## src/rtl/uart_rx.sv

```systemverilog
`timescale 1ns/1ps
// UART receiver: start bit, W_MESSAGE data bits LSB first, one stop bit; UART_RX_MAJORITY_EN adds 2-of-3 voting per sample.
// Latency: 3 clocks from rx falling to detection; rx_valid/frame_err arrive one cycle after the mid-stop sample.
// Backpressure: none; each byte is offered for a single cycle and must be taken then.
module uart_rx #(
  parameter int CLK_FREQUENCY = 40_000_000,
  parameter int BITRATE       = 1_000_000,
  parameter int W_PACKAGE     = 10,
  parameter int W_MESSAGE     = 8
) (
  input  logic                 clk,
  input  logic                 arstn,
  input  logic                 rx,
  output logic [W_MESSAGE-1:0] message,
  output logic                 rx_valid,
  output logic                 rx_busy,
  output logic                 frame_err
);

  localparam int CLKS_PER_BIT = CLK_FREQUENCY / BITRATE;
  localparam int HALF         = CLKS_PER_BIT / 2;
  localparam int CW           = $clog2(CLKS_PER_BIT);
  localparam int BW           = $clog2(W_MESSAGE + 1);
`ifdef UART_RX_MAJORITY_EN
  localparam int START_PT     = HALF;
`else
  localparam int START_PT     = HALF - 1;
`endif
  localparam logic [CW-1:0] START_CNT = CW'(START_PT);
  localparam logic [CW-1:0] BIT_CNT   = CW'(CLKS_PER_BIT - 1);
  localparam logic [BW-1:0] LAST_BIT  = BW'(W_MESSAGE - 1);

  generate
    if (W_PACKAGE != W_MESSAGE + 2) begin : g_bad_package
      $error("uart_rx: W_PACKAGE must equal W_MESSAGE + 2");
    end
    if (CLKS_PER_BIT < 4) begin : g_bad_rate
      $error("uart_rx: CLK_FREQUENCY / BITRATE must be at least 4");
    end
  endgenerate

  typedef enum logic [1:0] {IDLE, START, DATA, STOP} state_t;

  state_t                 state, state_nxt;
  logic                   rx_meta, rx_s, rx_d;
  logic [1:0]             flush_cnt;
  logic                   line_rdy, start_edge, at_pt, bit_val;
  logic [CW-1:0]          cnt, cnt_nxt, pt_cnt;
  logic [BW-1:0]          bit_idx, bit_nxt;
  logic [W_MESSAGE-1:0]   shift, shift_nxt, msg_nxt;
  logic                   valid_nxt, ferr_nxt;

  // Edges are ignored until the reset values have left the synchronizer, so a
  // line held low across reset release never looks like a start bit.
  always_ff @(posedge clk or negedge arstn) begin
    if (!arstn) begin
      rx_meta   <= 1'b1;
      rx_s      <= 1'b1;
      rx_d      <= 1'b1;
      flush_cnt <= '0;
    end else begin
      rx_meta   <= rx;
      rx_s      <= rx_meta;
      rx_d      <= rx_s;
      flush_cnt <= flush_cnt + {1'b0, ~line_rdy};
    end
  end

  assign line_rdy   = &flush_cnt;
  assign start_edge = line_rdy & rx_d & ~rx_s;
  assign pt_cnt     = (state == START) ? START_CNT : BIT_CNT;
  assign at_pt      = (cnt == pt_cnt);
  assign rx_busy    = (state != IDLE);

`ifdef UART_RX_MAJORITY_EN
  logic maj_a, maj_b;

  always_ff @(posedge clk or negedge arstn) begin
    if (!arstn) begin
      maj_a <= 1'b1;
      maj_b <= 1'b1;
    end else begin
      if (cnt == pt_cnt - CW'(2)) maj_a <= rx_s;
      if (cnt == pt_cnt - CW'(1)) maj_b <= rx_s;
    end
  end

  assign bit_val = (maj_a & maj_b) | (maj_a & rx_s) | (maj_b & rx_s);
`else
  assign bit_val = rx_s;
`endif

  always_ff @(posedge clk or negedge arstn) begin
    if (!arstn) begin
      state     <= IDLE;
      cnt       <= '0;
      bit_idx   <= '0;
      shift     <= '0;
      message   <= '0;
      rx_valid  <= 1'b0;
      frame_err <= 1'b0;
    end else begin
      state     <= state_nxt;
      cnt       <= cnt_nxt;
      bit_idx   <= bit_nxt;
      shift     <= shift_nxt;
      message   <= msg_nxt;
      rx_valid  <= valid_nxt;
      frame_err <= ferr_nxt;
    end
  end

  always_comb begin
    state_nxt = state;
    cnt_nxt   = cnt + CW'(1);
    bit_nxt   = bit_idx;
    shift_nxt = shift;
    msg_nxt   = message;
    valid_nxt = 1'b0;
    ferr_nxt  = 1'b0;
    case (state)
      IDLE: begin
        cnt_nxt = '0;
        bit_nxt = '0;
        if (start_edge) state_nxt = START;
      end
      START: begin
        if (at_pt) begin
          cnt_nxt   = '0;
          state_nxt = bit_val ? IDLE : DATA;
        end
      end
      DATA: begin
        if (at_pt) begin
          cnt_nxt   = '0;
          shift_nxt = {bit_val, shift[W_MESSAGE-1:1]};
          bit_nxt   = bit_idx + BW'(1);
          if (bit_idx == LAST_BIT) state_nxt = STOP;
        end
      end
      STOP: begin
        // Leave at mid-stop so a start edge half a bit later is still caught.
        if (at_pt) begin
          cnt_nxt   = '0;
          state_nxt = IDLE;
          if (bit_val) begin
            msg_nxt   = shift;
            valid_nxt = 1'b1;
          end else begin
            ferr_nxt  = 1'b1;
          end
        end
      end
      default: state_nxt = IDLE;
    endcase
  end

endmodule

```

## config.mk

```make
export PLATFORM = asap7
export DESIGN_NAME = uart_rx
export DESIGN_NICKNAME = d
export VERILOG_FILES = /design/src/rtl/uart_rx.sv
export SDC_FILE = /design/constraint.sdc
export NUM_CORES = 1
export LEC_CHECK = 0
export ABC_CLOCK_PERIOD_IN_PS = 190
export BUFFER_PORTS_ARGS = -buffer_cell BUFx3_ASAP7_75t_R
export CORE_AREA = 2 2 8.9 9.1
export CORNER = BC
export CTS_CLUSTER_SIZE = 25
export DETAILED_ROUTE_END_ITERATION = 6
export DIE_AREA = 0 0 10.9 11.1
export GPL_ROUTABILITY_DRIVEN = 0
export GPL_TIMING_DRIVEN = 0
export HOLD_SLACK_MARGIN = 3.0
export PLACE_DENSITY = 0.75
export SLEW_MARGIN = 10
export SYNTH_ARGS = -nofsm -noshare
export SYNTH_HDL_FRONTEND = slang
export SYNTH_SLANG_ARGS = --single-unit
```

## constraint.sdc

```tcl
# times in ps, capacitances in fF
create_clock -name clk -period 190 [get_ports clk]
set_clock_uncertainty 15 [all_clocks]
set_input_delay 28.5 -clock clk [delete_from_list [all_inputs] [get_ports clk]]
set_output_delay 28.5 -clock clk [all_outputs]
set_load 0.5 [all_outputs]
```

* Word level (Yosys, flattened, before mapping)
Index checks and enable logic that the tools add are counted.
** Word-level totals
- Word-level logic and storage cells :: 55
- Register bits :: 35
- Output and inout bits :: 11
- Input bits :: 3
** Operators by class
- Add/subtract/negate cells :: 3
- Mux-type cells :: 18
- Bitwise operators :: 4
- Reduce and logical (&&, ||, !) cells :: 9
- Equal/unequal tests :: 10
** Operators with widths (number)
- $mux W2 :: 6
- $mux W6 :: 2
- $pmux W6 S2 :: 1
- $ne A2 B2 Y1 const B :: 5
- $pmux W2 S4 :: 1
- $pmux W4 S2 :: 1
- $add A6 B1 Y6 const B :: 1
- $eq A6 B6 Y1 :: 1
- $mux W1 :: 6
- $reduce_and A2 Y1 :: 3
- $reduce_and A5 Y1 :: 1
- $add A4 B1 Y4 const B :: 1
- $eq A2 B2 Y1 const B :: 2
- $eq A4 B3 Y1 const B :: 1
- $mux W4 :: 1
- $reduce_bool A2 Y1 :: 2
- $reduce_and A3 Y1 :: 1
- $reduce_or A3 Y1 :: 1
- $add A2 B1 Y2 :: 1
- $and A1 B1 Y1 :: 2
- $eq A2 B1 Y1 const B :: 1
- $logic_not A2 Y1 :: 1
- $not A1 Y1 :: 2

* Depth between registers and ports, before layout
Gate-level depths: netlist of run 1.
- Depth after elaboration :: 5
- Gate-level depth with buffers :: 8

* Least setup slack after synthesis of run 1
OpenSTA, ideal clock, no wires.
- Path type :: reg-to-reg
- From :: register state[0]
- To :: register message[4]
- Data required time :: 159.9 ps
- Buffers on the path :: 2
- Setup slack :: -4.4 ps
- Data arrival time :: 164.3 ps
- Cell stages (with the launch flop) :: 8
- Library setup time :: 15.1 ps
- Cells stage by stage :: DFFASRHQNx1 > INVx5 > AND3x4 > AOI22x1 > BUFx6f > BUFx12f > OA21x2 > AOI21x1
** Between the ends
- Cells in the longest elaborated chain, start to end :: 4
** RTL lines
- start, declared :: line 44 : state_t state, state_nxt;
- start signal, assigned :: line 103 : state <= state_nxt;
- $eq A2 B1 Y1 :: line 71 : assign pt_cnt = (state == START) ? START_CNT : BIT_CNT;
- $mux W6 :: line 71
- $eq A6 B6 Y1 :: line 72 : assign at_pt = (cnt == pt_cnt);
- $reduce_and A3 Y1 (no source line) *
- end signal, assigned :: line 107 : message <= msg_nxt;
- end, declared :: line 14 : output logic [W_MESSAGE-1:0] message,
Mark *: on every way between the ends. The rest lies on a longest branch, timed or not.
A chain may end at the register's enable or synchronous reset.

* Worst setup path in the final report of run 1
- From :: register state[0]
- To :: register message[6]
Same word-level chain as after synthesis.

==> metrics.md, run 1 <==
| Metric | Value |
|---|---|
| Run status | `finished, violations left` |
| Failing checks | `setup timing` |
| Ports | `14` |
| Mapped cell area | `24.36 µm²` |
| Syn. warnings | `1` |
| Slew at the pin closest to its max-slew limit | `103.6 ps` |
| Gate Count Post-Synth | `150` |
| Die Height | `11.10 µm` |
| Syn avg cell area | `0.1624 µm²` |
| H-Tree Depth | `2` |
| Pleak | `18.26 nW` |
| Tot GR Track Use | `4.376%` |
| Share of cells above drive strength 1 | `41.63%` |
| CTS Buf Count | `5` |
| DRT Wirelength | `432 µm` |
| Sequential-to-total area share from yosys stat | `54.46%` |
| Final setup fails | `6` |
| Via-to-Cell Ratio | `5.813` |
| Critical path peak fanout | `10` |
| Core box area | `45.93 µm²` |
| Slew HR | `67.62%` |
| Clock Latency Late Sink | `38 ps` |
| Worst Path Arrival | `202 ps` |
| VDD IR max | `5.219 mV` |
| Remaining antenna violation count | `0` |
| Routed WL per cell | `1.527 µm` |
| CP Capture Type | `flop` |
| Fin crit share | `101.3%` |
| FF/Latch Area | `13.27 µm²` |
| Crit path kind | `flop to flop` |
| M4 Use GR | `1.500%` |
| Initial Util | `53.05%` |
| GRT M2 Usage | `9.022%` |
| CTS tree | `built` |
| Port bufs | `13` |
| Worst setup margin | `-2.410 ps` |
| Post-Place Cells | `247` |
| Max Transition Viols Final | `0` |
| Die Wd | `10.90 µm` |
| Yosys top cell by area | `DFFASRHQNx1` |
| Dpl hpwl | `282.3 µm` |
| # Max-Cap Violations | `0` |
| Final core occ | `69.21%` |
| Row cnt | `25` |
| Final std cells w/o fill | `283` |
| Period minus WS final | `192.4 ps` |
| Vias in the first global route | `1500` |
| Ys flop type | `DFFASRHQNx1` |
| Multi-input combinational cell area | `8.850 µm²` |
| Clock sinks | `35` |
| Via Count | `1645` |
| Synth cell count leaders | `35 x DFFASRHQNx1, 20 x INVx1, 16 x AOI21x1` |
| Worst Path Required | `199 ps` |
| Clk slew on worst S/H paths | `23 ps` |
| Syn-to-layout area delta | `30.46%` |
| FMAX | `5197 MHz` |
| Filler Cells Inserted | `234` |
| Nets | `235` |
| Initial DRT Pass Iterations | `2` |
| Clock Tree Buf Depth | `2` |
| Die area | `121.0 µm²` |
| Drt drc | `0` |
| Top cell type's share of synthesized area | `54.46%` |
| Most common cell in the synthesized netlist | `DFFASRHQNx1` |
| DRT iter0 DRCs | `42` |
| PwrDens | `23220 nW/µm²` |
| Worst Setup Start Kind | `flop` |
| Clk Tree Root Cell | `BUFx2` |
| Number of library cell types mapped by synthesis | `33` |
| Post-synthesis async set-or-reset flop share | `100.0%` |
| Most Crowded Layer GR | `M3` |
| Tightest Hold Check Type | `input pin to flop` |
| Antenna cells | `0` |
| First-pass GRT wire length | `693 µm` |
| Yosys reg bits | `35` |
| Setup_tns | `-8.152 ps` |
| GRT overflow | `0` |
| Largest net degree at the start of global routing | `33` |
| M3 usage | `9.204%` |
| Unrepaired setup endpoints after global routing | `true` |
| Final Hold Fails | `0` |
| Ranking of synthesized cells by area | `DFFASRHQNx1 54%, AOI21x1 7.7%, OA21x2 4.2%, AND2x2 3.9%, INVx1 3.6%` |
[cell usage in the layout (no fill, tap or decap), types with 2 or more instances in the layout]
cell type / instances
AO21x1: 2
INVx2: 2
OR2x2: 3
NOR2x1: 4
AND4x2: 5
NAND2x1: 5
OAI21x1: 2
OR3x1: 6
OA21x2: 10
AOI21x1: 16
DFFASRHQNx1: 35
AND4x1: 3
AND2x2: 10
INVx1: 19
BUFx2: 15
AO32x1: 2
BUFx6f: 6
TIEHIx1: 35
AND3x1: 4
BUFx3: 31
[timing repair]
| item | 4_1_cts | 5_1_grt |
|---|---|---|
| setup buffers | 12 | 8 |
| hold buffers | 8 | 0 |
| endpoints found under the hold margin | 36 | 0 |
| setup endpoints to repair | 27 | 18 |
| resized for setup | 3 | 3 |
| pin swaps | 1 | 2 |
[critical path, cell delays in order (launching register included)]
cell and delay [ps]:
DFFASRHQNx1 46, BUFx3 20, INVx5 6, AND3x4 18, AOI22x1 11, BUFx6f 18
BUFx12f 15, OA21x2 18, AOI21x1 9
[area by class of cell]
class                           instances  area share [%]
Multi-Input combinational cell         83           27.84
Tap cell                               50           4.587
Inverter                               24           3.807
Tie cell                               35           4.817
Buffer                                  7           3.578
Timing Repair Buffer                   41           11.28
Clock buffer                            8           2.339
Sequential cell                        35           41.74
[logic make-up after synthesis]
kind of cell / share of synthesized area, %
flip-flops: 54.46
buffers and inverters: 9.336
other: 0.1795
AO/OA/AOI/OAI: 16.94
AND/OR/NAND/NOR: 17.77
XOR/XNOR: 1.317
[per-stage QoR]
| step | total power, mW | setup slack (ps) | cell area, µm² | hold WS (ps) |
|---|---|---|---|---|
| final | 0.7380 | -2.410 | 31.78 | 6.969 |
| after global routing | 0.7613 | -5.217 | 31.78 | 5.575 |
| after CTS | 0.6951 | -0.4919 | 31.03 | 6.305 |
| after detailed placement | 0.4777 | -13.37 | 28.45 | 13.86 |
| after global placement | 0.4737 | -12.04 | 28.45 | 13.78 |
| after floorplan | 0.4459 | -3.305 | 25.85 | -12.29 |
[state kept, by name, indices dropped and copies added, names as in the netlist]
name and cells:
shift 8, flush_cnt 2, cnt 6, bit_idx 4
rx_meta 1, state 2, message 8, frame_err 1
rx_d 1, rx_valid 1, bit_val 1
[final timing paths]
| check | from | to | slack [ps] | cells after the start |
|---|---|---|---|---|
| setup / recovery | state[0]$_DFFE_PN0P_ | message[6]$_DFFE_PN0P_ | -2 | 8 |
| hold / removal | rx | rx_meta$_DFF_PN1_ | 7 | 4 |
| setup reg to reg | state[0]$_DFFE_PN0P_ | message[6]$_DFFE_PN0P_ | -2 | 8 |
| hold reg to reg | rx_meta$_DFF_PN1_ | bit_val$_DFF_PN1_ | 17 | 1 |
| max in group asynchronous | arstn | cnt[2]$_DFF_PN0_ | 100 | 5 |
| min in group asynchronous | arstn | rx_meta$_DFF_PN1_ | 14 | 5 |
[where the power goes]
group	switching, mW	internal, mW
Combinational	0.134	0.178
Clock	0.0878	0.0841
Sequential	0.0279	0.226
[metal layers]
metal	wire, µm	share of wire, %
M2	154	36
M3	232	54
M4	37	8.6
M5	7	1.6
M6	0	0
M7	0	0
Note: power is estimated with default switching activity, not from simulation.
==> run 2: changes to the inputs <==
--- a/config.mk
+++ b/config.mk
@@ -18,3 +18,3 @@
 export PLACE_DENSITY = 0.75
-export SLEW_MARGIN = 10
+export SLEW_MARGIN = 30
 export SYNTH_ARGS = -nofsm -noshare
--- a/constraint.sdc
+++ b/constraint.sdc
@@ -5,2 +5,2 @@
 set_output_delay 28.5 -clock clk [all_outputs]
-set_load 0.5 [all_outputs]
+set_load 2 [all_outputs]
==> metrics.md, run 2 (same netlist as run 1, synthesis figures left out) <==
| Metric | Value |
|---|---|
| Commonest cells after routing, fill and taps aside | `35 x DFFASRHQNx1, 35 x TIEHIx1, 33 x BUFx3, 19 x INVx1, 16 x AOI21x1` |
| Die Wd | `10.90 µm (unchanged)` |
| GRT M2 Usage | `9.051% (+0.029 points)` |
| Initial Util | `53.05% (unchanged)` |
| Crit-path leading delay family | `flip-flops` |
| Final Hold Fails | `0 (unchanged)` |
| M4 Use GR | `1.500% (unchanged)` |
| Worst setup margin | `-2.667 ps (-0.2577 ps)` |
| Worst Path Arrival | `203 ps (about the same)` |
| Slew HR | `67.63% (about the same)` |
| Crit path kind | `flop to flop` |
| M3 usage | `9.178% (-0.025 points)` |
| Row cnt | `25 (unchanged)` |
| Worst slack, placed | `-13.37 ps (unchanged)` |
| M3 WL | `225 µm (-3.0%)` |
| Routed WL per cell | `1.519 µm (-0.47%)` |
| Share of cells above drive strength 1 | `42.13% (+0.50 points)` |
| Vias in the first global route | `1500 (unchanged)` |
| First-pass GRT wire length | `693 µm (unchanged)` |
| Clock Tree Buf Depth | `2 (unchanged)` |
| Critical path peak fanout | `10 (unchanged)` |
| Fin crit share | `101.4% (+0.14 points)` |
| Clock sinks | `35 (unchanged)` |
| Largest regs | `message x8, shift x8, cnt x6` |
| Syn-to-layout area delta | `31.24%` |
| Antenna cells | `0 (unchanged)` |
| Filler Cells Inserted | `230 (-1.7%)` |
| Slew at the pin closest to its max-slew limit | `103.6 ps (-0.03433 ps)` |
| Failing checks | `setup timing` |
| Dpl hpwl | `282.3 µm (unchanged)` |
| Final setup fails | `6 (unchanged)` |
| # Max-Cap Violations | `0 (unchanged)` |
| FMAX | `5190 MHz (-0.13%)` |
| Unrepaired setup endpoints after global routing | `true` |
| PwrDens | `23480 nW/µm² (+1.1%)` |
| Hold Startpoint | `rx` |
| Remaining antenna violation count | `0 (unchanged)` |
| VDD IR max | `5.337 mV (+2.3%)` |
| CTS tree | `built` |
| CP Capture Type | `flop` |
| FF-to-FF Start | `cnt[4]$_DFF_PN0_` |
| CP max stage cell | `DFFASRHQNx1` |
| Clk Tree Root Cell | `BUFx2` |
| Core box area | `45.93 µm² (unchanged)` |
| Die area | `121.0 µm² (unchanged)` |
| CP Launch Point | `cnt[4]$_DFF_PN0_` |
| Via Count | `1658 (+0.79%)` |
| Run status | `finished, violations left` |
| Port bufs | `13 (unchanged)` |
| Worst Path Required | `200 ps (about the same)` |
| CTS Buf Count | `5 (unchanged)` |
| Most Crowded Layer GR | `M3` |
| Initial DRT Pass Iterations | `2 (unchanged)` |
| WL M4 | `37 µm (unchanged)` |
| GRT overflow | `0 (unchanged)` |
| Peak per-stage delay on the critical path | `55 ps (+9 ps)` |
| FF/Latch Area | `13.27 µm² (unchanged)` |
| WP buf/inv | `3 (-1)` |
| Multi-input combinational cell area | `8.850 µm² (unchanged)` |
| Period minus WS final | `192.7 ps (+0.2577 ps)` |
| Tightest Hold Check Type | `input pin to flop` |
| DRT Wirelength | `433 µm (+0.23%)` |
| Setup_tns | `-8.929 ps (-0.7768 ps)` |
| Ordered cell list for the critical path | `INVx2, AND4x2, AOI22x1, BUFx6f, BUFx12f, OA21x2, AOI21x1` |
| Nets | `237 (+0.85%)` |
| DRT iter0 DRCs | `34 (-19%)` |
| Clock Latency Late Sink | `37 ps (about the same)` |
| Ports | `14 (unchanged)` |
| Routed length on M2 | `162 µm (+5.2%)` |
| Drt drc | `0 (unchanged)` |
| H-Tree Depth | `2 (unchanged)` |
| Pleak | `18.44 nW (+1.0%)` |
| Die Height | `11.10 µm (unchanged)` |
| Max Transition Viols Final | `0 (unchanged)` |
| Worst Setup Start Kind | `flop` |
| Via-to-Cell Ratio | `5.818 (about the same)` |
| Clk slew on worst S/H paths | `23 ps (about the same)` |
| Largest net degree at the start of global routing | `33 (unchanged)` |
| Tot GR Track Use | `4.376% (unchanged)` |
[run 2: final cells by class]
type	count	area share, %
sequential	35	41.50
multi-input combinational	83	27.68
timing repair buffer	43	11.76
tie	35	4.788
tap	50	4.560
inverter	24	3.830
buffer	7	3.557
clock buffer	8	2.326
[run 2: timing repair]
| action | in CTS | in global routing |
|---|---|---|
| hold endpoints to repair | 36 | 0 |
| setup endpoints to repair | 27 | 18 |
| resized for setup | 4 | 3 |
| pin swaps | 1 | 3 |
| hold buffers | 8 | 0 |
| setup buffers | 12 | 10 |
[run 2: stage by stage]
stage,hold slack (ps),cell area [µm²],instances,power (mW),utilization (%)
final,7.076,31.97,285,0.7508,69.62
after detailed placement,13.86,28.45,247,0.4805,61.94
after CTS,6.305,31.04,275,0.6988,67.59
after floorplan,-12.29,25.85,184,0.4486,-
after global placement,13.78,28.45,247,0.4764,61.94
after global routing,5.552,31.97,285,0.7745,69.62
[run 2: where the power goes]
group | leakage, nW | switching, mW | internal, mW | total [mW]
clock | 0.533 | 0.0879 | 0.0841 | 0.172
combinational | 14.2 | 0.139 | 0.186 | 0.325
sequential | 3.69 | 0.0279 | 0.226 | 0.254
[run 2: final timing paths]
kind                                     endpoint  slack, ps  cells past startpoint
max                        message[4]$_DFFE_PN0P_         -3                      7
min                             rx_meta$_DFF_PN1_          7                      4
max reg2reg                message[4]$_DFFE_PN0P_         -3                      7
min reg2reg                     bit_val$_DFF_PN1_         17                      1
max in group asynchronous        cnt[2]$_DFF_PN0_         99                      5
min in group asynchronous       rx_meta$_DFF_PN1_         14                      5
[run 2: layer usage]
metal | vias up | share of wire [%]
M7 | - | 0
M6 | 0 | 0
M5 | 0 | 1.6
M4 | 11 | 8.5
M3 | 95 | 52
M2 | 925 | 37
M1 | 627 | -
[run 2: tightest hold or removal path, delay by kind of cell]
| family | cells | cell delay, ps |
|---|---|---|
| buffers and inverters | 4 | 45 |
==> run 3: changes to the inputs <==
SKIP_LAST_GASP = 1   (was unset)
==> metrics.md, run 3 (same netlist as run 1, synthesis figures left out) <==
| Metric | Value |
|---|---|
| Combinational power share | `43.6% (+0.4 points)` |
| Vias in the first global route | `1500 (unchanged)` |
| Initial DRT Pass Iterations | `2 (unchanged)` |
| Max Transition Viols Final | `0 (unchanged)` |
| Path depth of the worst reg2reg path | `7 (unchanged)` |
| Worst setup margin | `-2.644 ps (+0.02325 ps)` |
| Reg-to-reg endpoint | `message[4]$_DFFE_PN0P_` |
| Core box area | `45.93 µm² (unchanged)` |
| Die Height | `11.10 µm (unchanged)` |
| Dpl hpwl | `282.3 µm (unchanged)` |
| Crit path kind | `flop to flop` |
| Peak per-stage delay on the critical path | `55 ps (about the same)` |
| DRT iter0 DRCs | `31 (-8.8%)` |
| First-pass GRT wire length | `693 µm (unchanged)` |
| Clk Tree Root Cell | `BUFx2` |
| Worst hold path endpoint | `rx_meta$_DFF_PN1_` |
| GRT overflow | `0 (unchanged)` |
| M3 WL | `234 µm (+4.0%)` |
| Clk network pwr share | `22.7% (-0.2 points)` |
| CP Capture Type | `flop` |
| Hold Path Depth | `4 (unchanged)` |
| Remaining antenna violation count | `0 (unchanged)` |
| Share of cells above drive strength 1 | `42.37% (+0.25 points)` |
| Hold Startpoint | `rx` |
| Drt drc | `0 (unchanged)` |
| Ordered cell list for the critical path | `INVx2, AND4x2, AOI22x1, BUFx6f, BUFx12f, OA21x2, AOI21x1` |
| Row cnt | `25 (unchanged)` |
| Pleak | `18.61 nW (+0.88%)` |
| Final Hold Fails | `0 (unchanged)` |
| Reg power frac | `33.6% (-0.3 points)` |
| Worst Setup Start Kind | `flop` |
| Die area | `121.0 µm² (unchanged)` |
| Clock Latency Late Sink | `38 ps (about the same)` |
| Run status | `finished, violations left` |
| Syn-to-layout area delta | `31.54%` |
| Final setup fails | `6 (unchanged)` |
| DRT Wirelength | `442 µm (+2.1%)` |
| Routed WL per cell | `1.545 µm (+1.7%)` |
| Final std cells w/o fill | `286 (+0.35%)` |
| Slew HR | `67.64% (about the same)` |
| Nets | `238 (+0.42%)` |
| Largest regs | `message x8, shift x8, cnt x6` |
| CTS Buf Count | `5 (unchanged)` |
| Port bufs | `13 (unchanged)` |
| Die Wd | `10.90 µm (unchanged)` |
| P_int | `0.4993 mW (+0.69%)` |
| Worst Path Required | `200 ps (about the same)` |
| Commonest cells after routing, fill and taps aside | `35 x DFFASRHQNx1, 35 x TIEHIx1, 34 x BUFx3, 19 x INVx1, 16 x AOI21x1` |
| Via Count | `1668 (+0.60%)` |
| Antenna cells | `0 (unchanged)` |
| CTS tree | `built` |
| Worst Path Arrival | `203 ps (about the same)` |
| Failing checks | `setup timing` |
| Switching Fraction | `34.05% (+0.099 points)` |
| Routed length on M2 | `162 µm (unchanged)` |
| Clk slew on worst S/H paths | `23 ps (about the same)` |
| Post-Place Cells | `247 (unchanged)` |
| Via-to-Cell Ratio | `5.832 (+0.25%)` |
| Tot GR Track Use | `4.376% (unchanged)` |
| Tightest Hold Check Type | `input pin to flop` |
| WL M4 | `37 µm (unchanged)` |
| Slew at the pin closest to its max-slew limit | `103.6 ps (-0.02827 ps)` |
| H-Tree Depth | `2 (unchanged)` |
| FF-to-FF Start | `cnt[4]$_DFF_PN0_` |
| Ports | `14 (unchanged)` |
| Period minus WS final | `192.6 ps (-0.02325 ps)` |
| Unrepaired setup endpoints after global routing | `true` |
| Clock sinks | `35 (unchanged)` |
| Critical path peak fanout | `10 (unchanged)` |
| Clock Tree Buf Depth | `2 (unchanged)` |
| R2R Setup Slk | `-3 ps (about the same)` |
| CP max stage cell | `DFFASRHQNx1` |
| # Max-Cap Violations | `0 (unchanged)` |
| Initial Util | `53.05% (unchanged)` |
| VDD IR max | `5.252 mV (-1.6%)` |
| PwrDens | `23630 nW/µm² (+0.61%)` |
| Net Switching | `0.2578 mW (+1.1%)` |
| FMAX | `5191 MHz (about the same)` |
| Largest net degree at the start of global routing | `33 (unchanged)` |
| Setup_tns | `-9.778 ps (-0.8491 ps)` |
| Fin crit share | `101.4% (about the same)` |
| Filler Cells Inserted | `232 (+0.87%)` |
## run 3: changes by cell type in the layout (fill, tap and decap cells not counted)
cell / previous run / this run
BUFx3: 33 / 34
INVx4: 0 / 1
INVx5: 2 / 1
## run 3: final cells by class
type                    instances  area (µm²)  share of cell area, %
well taps                      50       1.458                  4.550
plain buffers                   7       1.137                  3.549
repair buffers                 44       3.849                  12.01
tie cells                      35       1.531                  4.777
clock buffers                   8      0.7436                  2.320
inverters                      24       1.210                  3.776
multi-input cells              83       8.850                  27.62
flip-flops and latches         35       13.27                  41.40
## run 3: power by group through the flow
| stage | clock network (mW) | logic, mW | registers (mW) |
|---|---|---|---|
| floorplan | 0 | 0.180 | 0.269 |
| global placement | 0 | 0.204 | 0.272 |
| detailed placement | 0 | 0.208 | 0.273 |
| CTS | 0.174 | 0.270 | 0.254 |
| global route | 0.183 | 0.342 | 0.256 |
| finish | 0.172 | 0.330 | 0.255 |
## run 3: layer usage
layer	part of all wire [%]	vias up	GRT usage [%]
M4	8.4	11	1.500
M7	0	-	0
M5	1.6	0	1.434
M3	53	98	9.204
M2	37	930	9.022
M6	0	0	0
M1	-	629	-
## run 3: metrics by stage
| step | hold WS [ps] | util, % | setup slack [ps] | instance area [µm²] | power (mW) |
|---|---|---|---|---|---|
| after floorplan | -12.29 | - | -3.305 | 25.85 | 0.4486 |
| after global placement | 13.78 | 61.94 | -12.04 | 28.45 | 0.4764 |
| after detailed placement | 13.86 | 61.94 | -13.37 | 28.45 | 0.4805 |
| after CTS | 6.305 | 67.56 | -0.4919 | 31.03 | 0.6979 |
| after global routing | 5.575 | 69.78 | -5.223 | 32.05 | 0.7804 |
| final | 7.001 | 69.78 | -2.644 | 32.05 | 0.7571 |
## run 3: worst max-delay path: cells and delay by family, from the launching register on
family | cells | cell delay [ps]
buf+inv | 3 | 44
compound gates | 3 | 38
simple gates | 1 | 27
flops | 1 | 55
## run 3: worst max-delay path by stage
stage,start,endpoint,cells past startpoint,slack [ps]
global route,cnt[4]$_DFF_PN0_,message[6]$_DFFE_PN0P_,7,-5
finish,cnt[4]$_DFF_PN0_,message[4]$_DFFE_PN0P_,7,-3
global placement,state[0]$_DFFE_PN0P_,message[6]$_DFFE_PN0P_,7,-12
CTS,cnt[4]$_DFF_PN0_,message[4]$_DFFE_PN0P_,7,-0.5
floorplan,state[0]$_DFFE_PN0P_,message[4]$_DFFE_PN0P_,7,-3
detailed placement,state[0]$_DFFE_PN0P_,message[6]$_DFFE_PN0P_,7,-13
## run 3: timing repair
| item | CTS | global route |
|---|---|---|
| endpoints found under the hold margin | 36 | 0 |
| hold buffers | 8 | 0 |
| pin swaps | 1 | 3 |
| resized for setup | 3 | 3 |
| setup buffers | 12 | 11 |
| setup endpoints to repair | 27 | 18 |
